File: src/rtl/bin_to_bcd_seq.sv
// Sequential binary-to-BCD converter (double-dabble, one bit per clock) with a
// start/busy/done handshake; results are published atomically at the end of a conversion.
module bin_to_bcd_seq #(
  parameter int WIDTH  = 10,
  parameter int DIGITS = 4
) (
  input  logic                  Clock,
  input  logic                  ResetN,
  input  logic                  Start,
  input  logic [WIDTH-1:0]      BinaryIn,
  output logic                  Busy,
  output logic                  Done,
  output logic [4*DIGITS-1:0]   BCDOut,
  output logic                  Overflow
);

  localparam int CW = $clog2(WIDTH + 1);
  localparam int BW = 4 * DIGITS;

  localparam logic [1:0] IDLE  = 2'd0;
  localparam logic [1:0] SHIFT = 2'd1;
  localparam logic [1:0] DONE  = 2'd2;

  localparam logic [CW-1:0] CNT_LOAD = CW'(WIDTH);
  localparam logic [CW-1:0] CNT_ONE  = CW'(1);

  logic [1:0]       state_q, state_d;
  logic [WIDTH-1:0] shift_q, shift_d;
  logic [BW-1:0]    scratch_q, scratch_d;
  logic             sticky_q, sticky_d;
  logic [CW-1:0]    cnt_q, cnt_d;
  logic [BW-1:0]    bcd_q, bcd_d;
  logic             ovf_q, ovf_d;
  logic             busy_q, busy_d;
  logic             done_q, done_d;

  logic [BW-1:0]    adj_s;
  logic [BW-1:0]    step_scratch_s;
  logic             step_carry_s;

  function automatic logic [3:0] dabble_adj(input logic [3:0] digit);
    return (digit >= 4'd5) ? (digit + 4'd3) : digit;
  endfunction

  // One double-dabble step: per-digit add-3 on pre-shift values, then shift in shiftreg MSB.
  always_comb begin
    adj_s = scratch_q;
    for (int k = 0; k < DIGITS; k++) begin
      adj_s[4*k +: 4] = dabble_adj(scratch_q[4*k +: 4]);
    end
    {step_carry_s, step_scratch_s} = {adj_s, shift_q[WIDTH-1]};
  end

  // Next-state and datapath control.
  always_comb begin
    state_d   = state_q;
    shift_d   = shift_q;
    scratch_d = scratch_q;
    sticky_d  = sticky_q;
    cnt_d     = cnt_q;
    bcd_d     = bcd_q;
    ovf_d     = ovf_q;
    case (state_q)
      IDLE: begin
        if (Start) begin
          state_d   = SHIFT;
          shift_d   = BinaryIn;
          scratch_d = '0;
          sticky_d  = 1'b0;
          cnt_d     = CNT_LOAD;
        end else begin
          state_d   = IDLE;
        end
      end
      SHIFT: begin
        shift_d   = {shift_q[WIDTH-2:0], 1'b0};
        scratch_d = step_scratch_s;
        sticky_d  = sticky_q | step_carry_s;
        cnt_d     = cnt_q - CNT_ONE;
        // The last step's carry must reach Overflow in the same edge as the final digits.
        if (cnt_q == CNT_ONE) begin
          state_d = DONE;
          bcd_d   = step_scratch_s;
          ovf_d   = sticky_q | step_carry_s;
        end else begin
          state_d = SHIFT;
        end
      end
      DONE: begin
        if (Start) begin
          state_d   = SHIFT;
          shift_d   = BinaryIn;
          scratch_d = '0;
          sticky_d  = 1'b0;
          cnt_d     = CNT_LOAD;
        end else begin
          state_d   = IDLE;
        end
      end
      default: begin
        state_d = IDLE;
      end
    endcase
    busy_d = (state_d == SHIFT);
    done_d = (state_d == DONE);
  end

  // State, datapath and output registers.
  always_ff @(posedge Clock or negedge ResetN) begin
    if (!ResetN) begin
      state_q   <= IDLE;
      shift_q   <= '0;
      scratch_q <= '0;
      sticky_q  <= 1'b0;
      cnt_q     <= '0;
      bcd_q     <= '0;
      ovf_q     <= 1'b0;
      busy_q    <= 1'b0;
      done_q    <= 1'b0;
    end else begin
      state_q   <= state_d;
      shift_q   <= shift_d;
      scratch_q <= scratch_d;
      sticky_q  <= sticky_d;
      cnt_q     <= cnt_d;
      bcd_q     <= bcd_d;
      ovf_q     <= ovf_d;
      busy_q    <= busy_d;
      done_q    <= done_d;
    end
  end

  assign Busy     = busy_q;
  assign Done     = done_q;
  assign BCDOut   = bcd_q;
  assign Overflow = ovf_q;

endmodule

File: config.mk
export PLATFORM = ihp-sg13g2
export DESIGN_NAME = bin_to_bcd_seq
export DESIGN_NICKNAME = d
export VERILOG_FILES = /design/src/rtl/bin_to_bcd_seq.sv
export SDC_FILE = /design/constraint.sdc
export NUM_CORES = 1
export LEC_CHECK = 0
export BUFFER_PORTS_ARGS = -buffer_cell sg13g2_buf_2
export CORE_MARGIN = 24
export CORE_UTILIZATION = 52
export CTS_CLUSTER_DIAMETER = 150
export CTS_CLUSTER_SIZE = 5
export DETAILED_ROUTE_END_ITERATION = 10
export PLACE_DENSITY_LB_ADDON = 0.1
export SYNTH_ARGS = -nofsm -noshare
export SYNTH_HDL_FRONTEND = slang
export SYNTH_SLANG_ARGS = --single-unit
File: constraint.sdc
create_clock -name Clock -period 2.71 [get_ports Clock]
set_input_delay 0.1355 -clock Clock [delete_from_list [all_inputs] [get_ports Clock]]
set_output_delay 0.1355 -clock Clock [all_outputs]
set_load 0.02 [all_outputs]
File: ihp-sg13g2_excerpts/config.mk
# Excerpt of ihp-sg13g2/config.mk
# A value set with ?= is a default, which the design's own settings replace.
export DONT_USE_CELLS += \
sg13g2_lgcp_1 \
sg13g2_sighold \
sg13g2_slgcp_1 \
sg13g2_dfrbp_2
export IO_PLACER_V ?= Metal2
export IO_PLACER_H ?= Metal3
export MIN_ROUTING_LAYER    ?= Metal2
export MAX_ROUTING_LAYER    ?= Metal5
File: ihp-sg13g2_excerpts/tech.lef
# Excerpt of ihp-sg13g2/lef/sg13g2_tech.lef
LAYER Metal2
  TYPE ROUTING ;
  DIRECTION VERTICAL ;
  PITCH 0.48 ;
  WIDTH 0.20 ;
END Metal2
LAYER Metal3
  TYPE ROUTING ;
  DIRECTION HORIZONTAL ;
  PITCH 0.42 ;
  WIDTH 0.20 ;
END Metal3
LAYER Metal4
  TYPE ROUTING ;
  DIRECTION VERTICAL ;
  PITCH 0.48 ;
  WIDTH 0.20 ;
END Metal4
LAYER Metal5
  TYPE ROUTING ;
  DIRECTION HORIZONTAL ;
  PITCH 0.42 ;
  WIDTH 0.20 ;
END Metal5
# Excerpt of ihp-sg13g2/lef/sg13g2_stdcell.lef
SITE CoreSite
  CLASS CORE ;
  SIZE 0.48 BY 3.78 ;
END CoreSite
File: ihp-sg13g2_excerpts/setRC.tcl
# Excerpt of ihp-sg13g2/setRC.tcl
# kohm/um and pF/um, for estimates until the routed wires are extracted.
set_layer_rc -layer Metal2 -resistance 2.53519E-03 -capacitance 1.69121E-04
set_layer_rc -layer Metal3 -resistance 1.54329E-03 -capacitance 1.82832E-04
set_layer_rc -layer Metal4 -resistance 6.31424E-04 -capacitance 1.66454E-04
set_layer_rc -layer Metal5 -resistance 6.84051E-04 -capacitance 8.57431E-05
set_wire_rc -signal -resistance 2.07259E-03 -capacitance 1.73072E-04
set_wire_rc -clock -resistance 2.48603E-03 -capacitance 1.44812E-04
File: ihp-sg13g2_excerpts/cells.lib
/* An excerpt, not the whole library; the values are those that the flow read. Cells: for some kinds
   of gate, the type with the most total area after synthesis. Some cells of the worst setup path
   after layout are included. Delay tables are given for some arcs of that path, cut to the rows and
   columns near its slews and loads. The other tables are samples, cut to their first index points.
   Everything else is left out. */
/* ihp-sg13g2/lib/sg13g2_stdcell_typ_1p20V_25C.lib */
library (sg13g2_stdcell_typ_1p20V_25C) {
  delay_model : table_lookup;
  capacitive_load_unit (1,pf);
  leakage_power_unit : "1pW";
  time_unit : "1ns";
  voltage_unit : "1V";
  input_threshold_pct_fall : 50;
  input_threshold_pct_rise : 50;
  nom_temperature : 25;
  nom_voltage : 1.2;
  output_threshold_pct_fall : 50;
  output_threshold_pct_rise : 50;
  slew_lower_threshold_pct_fall : 20;
  slew_lower_threshold_pct_rise : 20;
  slew_upper_threshold_pct_fall : 80;
  slew_upper_threshold_pct_rise : 80;
  operating_conditions (sg13g2_stdcell_typ_1p20V_25C) {
    process : 1;
    temperature : 25;
    voltage : 1.2;
  }
  lu_table_template (TIMING_DELAY_7x7ds1) {
    variable_1 : input_net_transition;
    variable_2 : total_output_net_capacitance;
  }
  power_lut_template (passive_POWER_7x1ds1) {
    variable_1 : input_transition_time;
  }
  cell (sg13g2_a21oi_1) {
    area : 9.072;
    cell_leakage_power : 114.477;
    pin (Y) {
      direction : "output";
      function : "!((A1*A2)+B1)";
    }
    pin (A1) {
      direction : "input";
      capacitance : 0.00301392;
    }
    pin (A2) {
      direction : "input";
      capacitance : 0.00304949;
    }
    pin (B1) {
      direction : "input";
      capacitance : 0.00287829;
    }
  }
  cell (sg13g2_buf_1) {
    area : 7.2576;
    pin (X) {
      direction : "output";
      function : "A";
      timing () {
        related_pin : "A";
        timing_sense : positive_unate;
        timing_type : combinational;
        cell_fall (TIMING_DELAY_7x7ds1) {
          index_1 ("0.0186, 0.0966, 0.174, 0.3294");
          index_2 ("0.0234, 0.039, 0.0648");
          values ( \
            "0.107891, 0.142774, 0.200168", \
            "0.142136, 0.177085, 0.234525", \
            "0.163464, 0.198522, 0.256115", \
            "0.194589, 0.229552, 0.287209" \
          );
        }
      }
    }
    pin (A) {
      direction : "input";
      capacitance : 0.00226339;
    }
  }
  cell (sg13g2_dfrbpq_1) {
    area : 48.9888;
    cell_leakage_power : 510.516;
    pin (Q) {
      direction : "output";
      function : "IQ";
      timing () {
        related_pin : "CLK";
        timing_sense : non_unate;
        timing_type : rising_edge;
        cell_rise (TIMING_DELAY_7x7ds1) {
          index_1 ("0.0186, 0.0966");
          index_2 ("0.001, 0.0234");
          values ( \
            "0.156312, 0.221556", \
            "0.193883, 0.259702" \
          );
        }
      }
    }
    pin (CLK) {
      direction : "input";
      capacitance : 0.00276968;
      internal_power () {
        rise_power (passive_POWER_7x1ds1) {
          index_1 ("0.0186, 0.0966, 0.174");
          values ( \
            "0.0110468, 0.0106605, 0.0106869" \
          );
        }
      }
    }
    pin (D) {
      direction : "input";
      capacitance : 0.00141962;
    }
    pin (RESET_B) {
      direction : "input";
      capacitance : 0.00508666;
    }
    ff (IQ,IQN) {
      clear : "RESET_B'";
      clocked_on : "CLK";
      next_state : "D";
    }
  }
  cell (sg13g2_nand2_1) {
    area : 7.2576;
    cell_leakage_power : 81.2456;
    pin (Y) {
      direction : "output";
      function : "!(A*B)";
    }
    pin (A) {
      direction : "input";
      capacitance : 0.00288593;
    }
    pin (B) {
      direction : "input";
      capacitance : 0.00297812;
    }
  }
  cell (sg13g2_nand4_1) {
    area : 10.8864;
    pin (Y) {
      direction : "output";
      function : "!(A*B*C*D)";
      timing () {
        related_pin : "C";
        timing_sense : negative_unate;
        timing_type : combinational;
        cell_fall (TIMING_DELAY_7x7ds1) {
          index_1 ("0.0966, 0.174");
          index_2 ("0.0234, 0.039");
          values ( \
            "0.287102, 0.410026", \
            "0.31317, 0.436788" \
          );
        }
      }
    }
    pin (A) {
      direction : "input";
      capacitance : 0.00287103;
    }
    pin (B) {
      direction : "input";
      capacitance : 0.00301034;
    }
    pin (C) {
      direction : "input";
      capacitance : 0.00302907;
    }
    pin (D) {
      direction : "input";
      capacitance : 0.00299934;
    }
  }
  cell (sg13g2_nor2b_2) {
    area : 12.7008;
    pin (Y) {
      direction : "output";
      function : "!(A+!B_N)";
      timing () {
        related_pin : "B_N";
        timing_sense : positive_unate;
        timing_type : combinational;
        cell_rise (TIMING_DELAY_7x7ds1) {
          index_1 ("0.0966, 0.174, 0.3294");
          index_2 ("0.001, 0.0468");
          values ( \
            "0.116584, 0.252127", \
            "0.14183, 0.278166", \
            "0.178896, 0.316831" \
          );
        }
      }
    }
    pin (A) {
      direction : "input";
      capacitance : 0.00567165;
    }
    pin (B_N) {
      direction : "input";
      capacitance : 0.00268047;
    }
  }
  cell (sg13g2_o21ai_1) {
    area : 9.072;
    cell_leakage_power : 126.64;
    pin (Y) {
      direction : "output";
      function : "!((A1+A2)*B1)";
      timing () {
        related_pin : "A1";
        timing_sense : negative_unate;
        timing_type : combinational;
        cell_rise (TIMING_DELAY_7x7ds1) {
          index_1 ("0.0186, 0.0966, 0.174");
          index_2 ("0.001, 0.0234, 0.039");
          values ( \
            "0.0668415, 0.223627, 0.330984", \
            "0.0953483, 0.256032, 0.363672", \
            "0.113884, 0.283765, 0.391799" \
          );
        }
      }
    }
    pin (A1) {
      direction : "input";
      capacitance : 0.00337155;
    }
    pin (A2) {
      direction : "input";
      capacitance : 0.0033406;
    }
    pin (B1) {
      direction : "input";
      capacitance : 0.00320963;
    }
  }
}
Yosys cells after proc, flatten, opt, wreduce, memory -nomap -nowiden --
Index checks and enable logic that the tools add are counted.
Operators by class: eq/ne operators 6, $add $sub $neg 5, bitwise operators 1, magnitude comparators 4, reduce and logical (&&, ||, !) cells 5, mux-type cells 15
Operator list (count):
- $pmux 16 s2 | 1
- $mux 4 | 5
- $pmux 10 s2 | 1
- $add 4x2->4 const B | 4
- $ge 4x3->1 const B | 4
- $mux 16 | 1
- $mux 10 | 1
- $pmux 4 s2 | 1
- $eq 2x1->1 const B | 2
- $eq 2x2->1 const B | 2
- $eq 4x1->1 const B | 1
- $pmux 2 s2 | 1
- $reduce_and 2->1 | 2
- $sub 4x1->4 const B | 1
- $logic_not 2->1 | 1
- $mux 1 | 2
- $mux 2 | 1
- $ne 2x1->1 const B | 1
- $pmux 1 s2 | 1
- $reduce_bool 2->1 | 1
- $reduce_or 2->1 | 1
- $or 1x1->1 | 1
Word-level totals: input bits 13, flip-flop bits (word level) 52, logic and storage cells 45, output and inout port bits 19

Logic depth before layout (Yosys ltp) --
depth in word-level cells 4, gate-level depth with buffers 6, mapped depth without buffers 4

Least setup slack after synthesis --
No wires, ideal clock.
kind flip-flop to flip-flop, from reg Busy (netlist name), to reg bcd_q[3], in the netlist BCDOut[3], data required time 2.582 ns, setup time 0.128 ns, arrival time 0.816 ns, period minus slack after synthesis 0.944 ns, cell stages (with the launch flop) 6, buffers on the path 2, setup slack 1.766 ns, cell sequence dfrbpq_1 -> nor2b_2 -> nand4_1 -> buf_4 -> buf_4 -> o21ai_1
RTL lines:
- end signal, assigned | line 116 | bcd_q <= '0;
- end signal, assigned | line 126 | bcd_q <= bcd_d;
- end, declared | line 32 | logic [BW-1:0] bcd_q, bcd_d;

The excerpt's cells in the synthesized netlist --
Instances and area:
- dfrbpq_1 | count 50, area of all instances 2449.4 um2
- o21ai_1 | count 41, area of all instances 372.0 um2
- nand2_1 | count 45, area of all instances 326.6 um2
- a21oi_1 | count 17, area of all instances 154.2 um2
- nor2b_2 | count 2, area of all instances 25.4 um2
- buf_1 | count 3, area of all instances 21.8 um2
- nand4_1 | count 1, area of all instances 10.9 um2
- other types (15) | count 82, area of all instances 754.3 um2
- all cells | count 241, area of all instances 4114.6 um2

Slew, load and delay along the final worst setup path --
Loads are pin plus wire capacitance. Wire resistance can move a delay away from a plain table lookup.
Launch: kind flip-flop to flip-flop, launch clock arrival 0.2282 ns
Arcs:
- dfrbpq_1 | timing arc CLK->Q, edges rise->rise, input wire delay 0.0000 ns, slew at the input 0.0472 ns, fanout 5, output load 0.0227 pF, cell delay 0.2333 ns
- nor2b_2 | timing arc B_N->Y, edges rise->rise, input wire delay 0.0003 ns, slew at the input 0.0987 ns, fanout 6, output load 0.0307 pF, cell delay 0.2048 ns
- nand4_1 | timing arc C->Y, edges rise->fall, input wire delay 0.0003 ns, slew at the input 0.1456 ns, fanout 6, output load 0.0238 pF, cell delay 0.3067 ns
- buf_1 | timing arc A->X, edges fall->fall, input wire delay 0.0002 ns, slew at the input 0.2859 ns, fanout 8, output load 0.0300 pF, cell delay 0.2005 ns
- buf_1 | timing arc A->X, edges fall->fall, input wire delay 0.0001 ns, slew at the input 0.1009 ns, fanout 8, output load 0.0314 pF, cell delay 0.1610 ns
- o21ai_1 | timing arc A1->Y, edges fall->rise, input wire delay 0.0002 ns, slew at the input 0.1031 ns, fanout 1, output load 0.0043 pF, cell delay 0.1208 ns
End of the path: arrival time 1.4564 ns, data required time 2.8048 ns, setup slack 1.3484 ns

==> results.py <==
metrics = {
    "place": {
        "io_buffer_count": 31,
        "pre_cts_slack_ps": 1377,
        "place.gp.congestion": 0.4794,
        "detailed_place_hpwl_um": 5249,
    },
    "sta": {
        "finalSetupTns_ps": 0,
        "worst_slew_pin_slew_ps": 301.9,
        "final.setup.worst_slack_ps": 1348,
        "final-hold-violation-count": 0,
        "rsz0062_at_grt": "no",
        "setup_violations": 0,
        "max_fanout_violation_count": 0,
        "maximum_clock_frequency_ghz": 0.7344,
        "final.setup_skew_ps": 6.393,
        "finalWorstPathRequiredPeriod_ps": 1362,
        "max_slew_margin": 0.8796,
        "final.period_utilization": 0.5024,
        "slew_viol_final": 0,
    },
    "routing": {
        "wire_per_inst_um": 22.68,
        "detail_route.iter0.violations": 94,
        "wirelength_metal2_um": 3392,
        "drt_first_pass_iters": 4,
        "postRouteAntennaNets": 0,
        "wl_metal4_um": 174,
        "drc_errors": 0,
        "vias": 1786,
        "vias_per_cell": 6.013,
        "routed_wl_um": 6737,
        "dr_wl_metal3_um": 3170,
    },
    "outcome": {
        "outcome": "finished, final reports clean",
    },
    "logic_synthesis": {
        "netlist.area_leader.share": 0.5953,
        "synthesis.instances": 241,
        "synth-seq-area-share": 0.5953,
        "synth.most_common_cell": "dfrbpq_1",
        "yosys_register_bits": 50,
        "synth_area_leader_cell": "dfrbpq_1",
        "netlist_top_cells_area": "dfrbpq_1 60%, o21ai_1 9.0%, nand2_1 7.9%",
        "synthesized_nets": 254,
        "synth.yosys.warnings": 1,
        "syn-cell-area_um2": 4115,
        "synthFlopType": "dfrbpq_1",
        "post_synth_num_cell_types": 22,
        "synthTopCellsByCount": "50 x dfrbpq_1, 45 x nand2_1, 41 x o21ai_1, 19 x nor2_1, 17 x a21oi_1",
        "post_synth.cell_area_avg_um2": 17.07,
    },
    "setup_path": {
        "critPathMaxFanout": 8,
        "path_common_cell": "buf_1",
        "critical-path-slowest-cell": "nand4_1",
        "cell_chain_critical_path": "nor2b_2, nand4_1, buf_1, buf_1, o21ai_1",
        "cp-end-kind": "flip-flop",
        "critical_path.startpoint_type": "flip-flop",
        "criticalPathCategory": "flip-flop to flip-flop",
        "worst_ep_arrival_time_ps": 1460,
        "cp_slowest_stage_delay_ps": 310,
        "required_ps": 2800,
    },
    "cts": {
        "holdBufCountCts": 0,
        "clk_pin_slew_worst_paths_ps": 50,
        "clk_latency_ps": 230,
        "tritoncts_num_sinks": 50,
        "tritoncts": "built",
        "cts_inserted_buffers": 9,
        "cts.root.buffer_cell": "buf_4",
        "clk_path_buf_depth": 2,
        "cts_max_level": 3,
        "post_cts_resized": 0,
        "cts_setup_buffers": 0,
    },
    "global_route": {
        "globalRouteOverflowTotal": 0,
        "grt_util_metal3": 0.08200,
        "antenna_found_initial": 0,
        "grt.metal2_usage": 0.1183,
        "grt.busiest_layer": "Metal2",
        "grt_pass1_vias": 1808,
        "grtUsageTotal": 0.04943,
        "global_route_wire_length_before_repair_um": 10710,
        "globalRoutemetal4Util": 0.001416,
        "largest_net_degree_at_the_start_of_global_routing": 9,
    },
    "floorplan": {
        "floorplan.die.height_um": 137.0,
        "placement_rows": 22,
        "fp.coreArea_um2": 7385,
        "design.portCount": 32,
        "tapcell.inserted": 0,
        "initial_utilization": 0.5572,
        "die_width_um": 137.0,
        "die_outline_area_um2": 18760,
    },
    "power_and_ir_drop": {
        "power_w": 0.002557,
        "total_leakage_power_nw": 196.1,
        "max-vdd-ir-drop_mv": 7.005,
        "p_per_area_nw_per_um2": 556.1,
    },
    "min_path": {
        "hold_class": "primary input to async pin",
    },
    "finish": {
        "layout-area-overhead-vs-synth_pct": 11.73,
        "fin_nets": 306,
        "insertedDiodeCount": 0,
        "drive_gt1_frac": 0.1448,
    },
    "run": {
        "cap_violations": 0,
    },
}
==> per-layer routing <==
layer   share of wire  vias to the layer above
Metal5              0                        -
Metal1              -                      960
Metal4          0.026                        0
Metal3           0.47                       37
Metal2           0.50                      789
==> layout make-up <==
| cell class | count | area, µm² |
|---|---|---|
| fillers | 389 | 2787 |
| flip-flops and latches | 50 | 2449 |
| multi-input cells | 168 | 1488 |
| repair buffers | 51 | 426.4 |
| clock buffers | 9 | 130.6 |
| inverters | 13 | 70.76 |
| clock inverters | 6 | 32.66 |
==> report_power, final <==
group,total [W],switching (W),internal [W]
sequential,0.00158,0.000157,0.00142
combinational,0.000692,0.000417,0.000275
clock,0.000284,0.000155,0.000129
total,0.00256,0.000730,0.00183
==> per-stage QoR <==
stage	cell area (µm²)	instances	hold WS [ps]	util
floorplan	4115	241	232.5	-
global placement	4434	282	271.5	0.6005
detailed placement	4434	282	275.2	0.6005
CTS	4598	297	96.53	0.6226
global route	4598	297	80.98	0.6226
finish	4598	297	103.1	0.6226
==> registers in the layout, indices dropped and copies added, names as in the netlist <==
name and cells:
BCDOut 16, Busy 1, Done 1, Overflow 1
cnt_q 4, scratch_q 16, shift_q 10, sticky_q 1
==> critical path: cells and delay by family, from the launching register on <==
family	cells	cell delay (ps)
AOI/OAI and AO/OA	1	120
and+or+nand+nor	2	510
DFF	1	230
buffers and inverters	2	360
==> path summary, 6_finish.rpt <==
kind	slack [ps]	startpoint	depth (start not counted)	end
setup / recovery	1350	Busy	5	BCDOut[1]
hold / removal	100	ResetN	1	shift_q[5]
setup reg to reg	1350	Busy	5	BCDOut[1]
hold reg to reg	280	BCDOut[6]	2	BCDOut[6]
max in group asynchronous	1910	ResetN	4	scratch_q[7]
min in group Clock	100	BinaryIn[1]	3	shift_q[1]
==> kinds of logic after synthesis <==
logic type / count (synthesis) / share of synthesized area
AOI/OAI and AO/OA: 73 / 0.1688
xor gates and xnor gates: 4 / 0.01411
buffers and inverters: 23 / 0.04321
DFF: 50 / 0.5953
muxes: 1 / 0.004410
and+or+nand+nor: 90 / 0.1742
==> cells in the final DEF (no fill, tap or decap), types with 2 or more instances in the layout <==
| cell | instances |
|---|---|
| buf_4 | 9 |
| dfrbpq_1 | 50 |
| a21oi_1 | 17 |
| a22oi_1 | 12 |
| nand2b_1 | 6 |
| nor2_1 | 19 |
| nand2_1 | 45 |
| xnor2_1 | 4 |
| inv_1 | 19 |
| nor2b_1 | 3 |
| nor3_1 | 10 |
| nor2b_2 | 2 |
| buf_2 | 31 |
| buf_1 | 20 |
| o21ai_1 | 41 |
| a21o_1 | 3 |
Power figures use the tool's default switching activity.
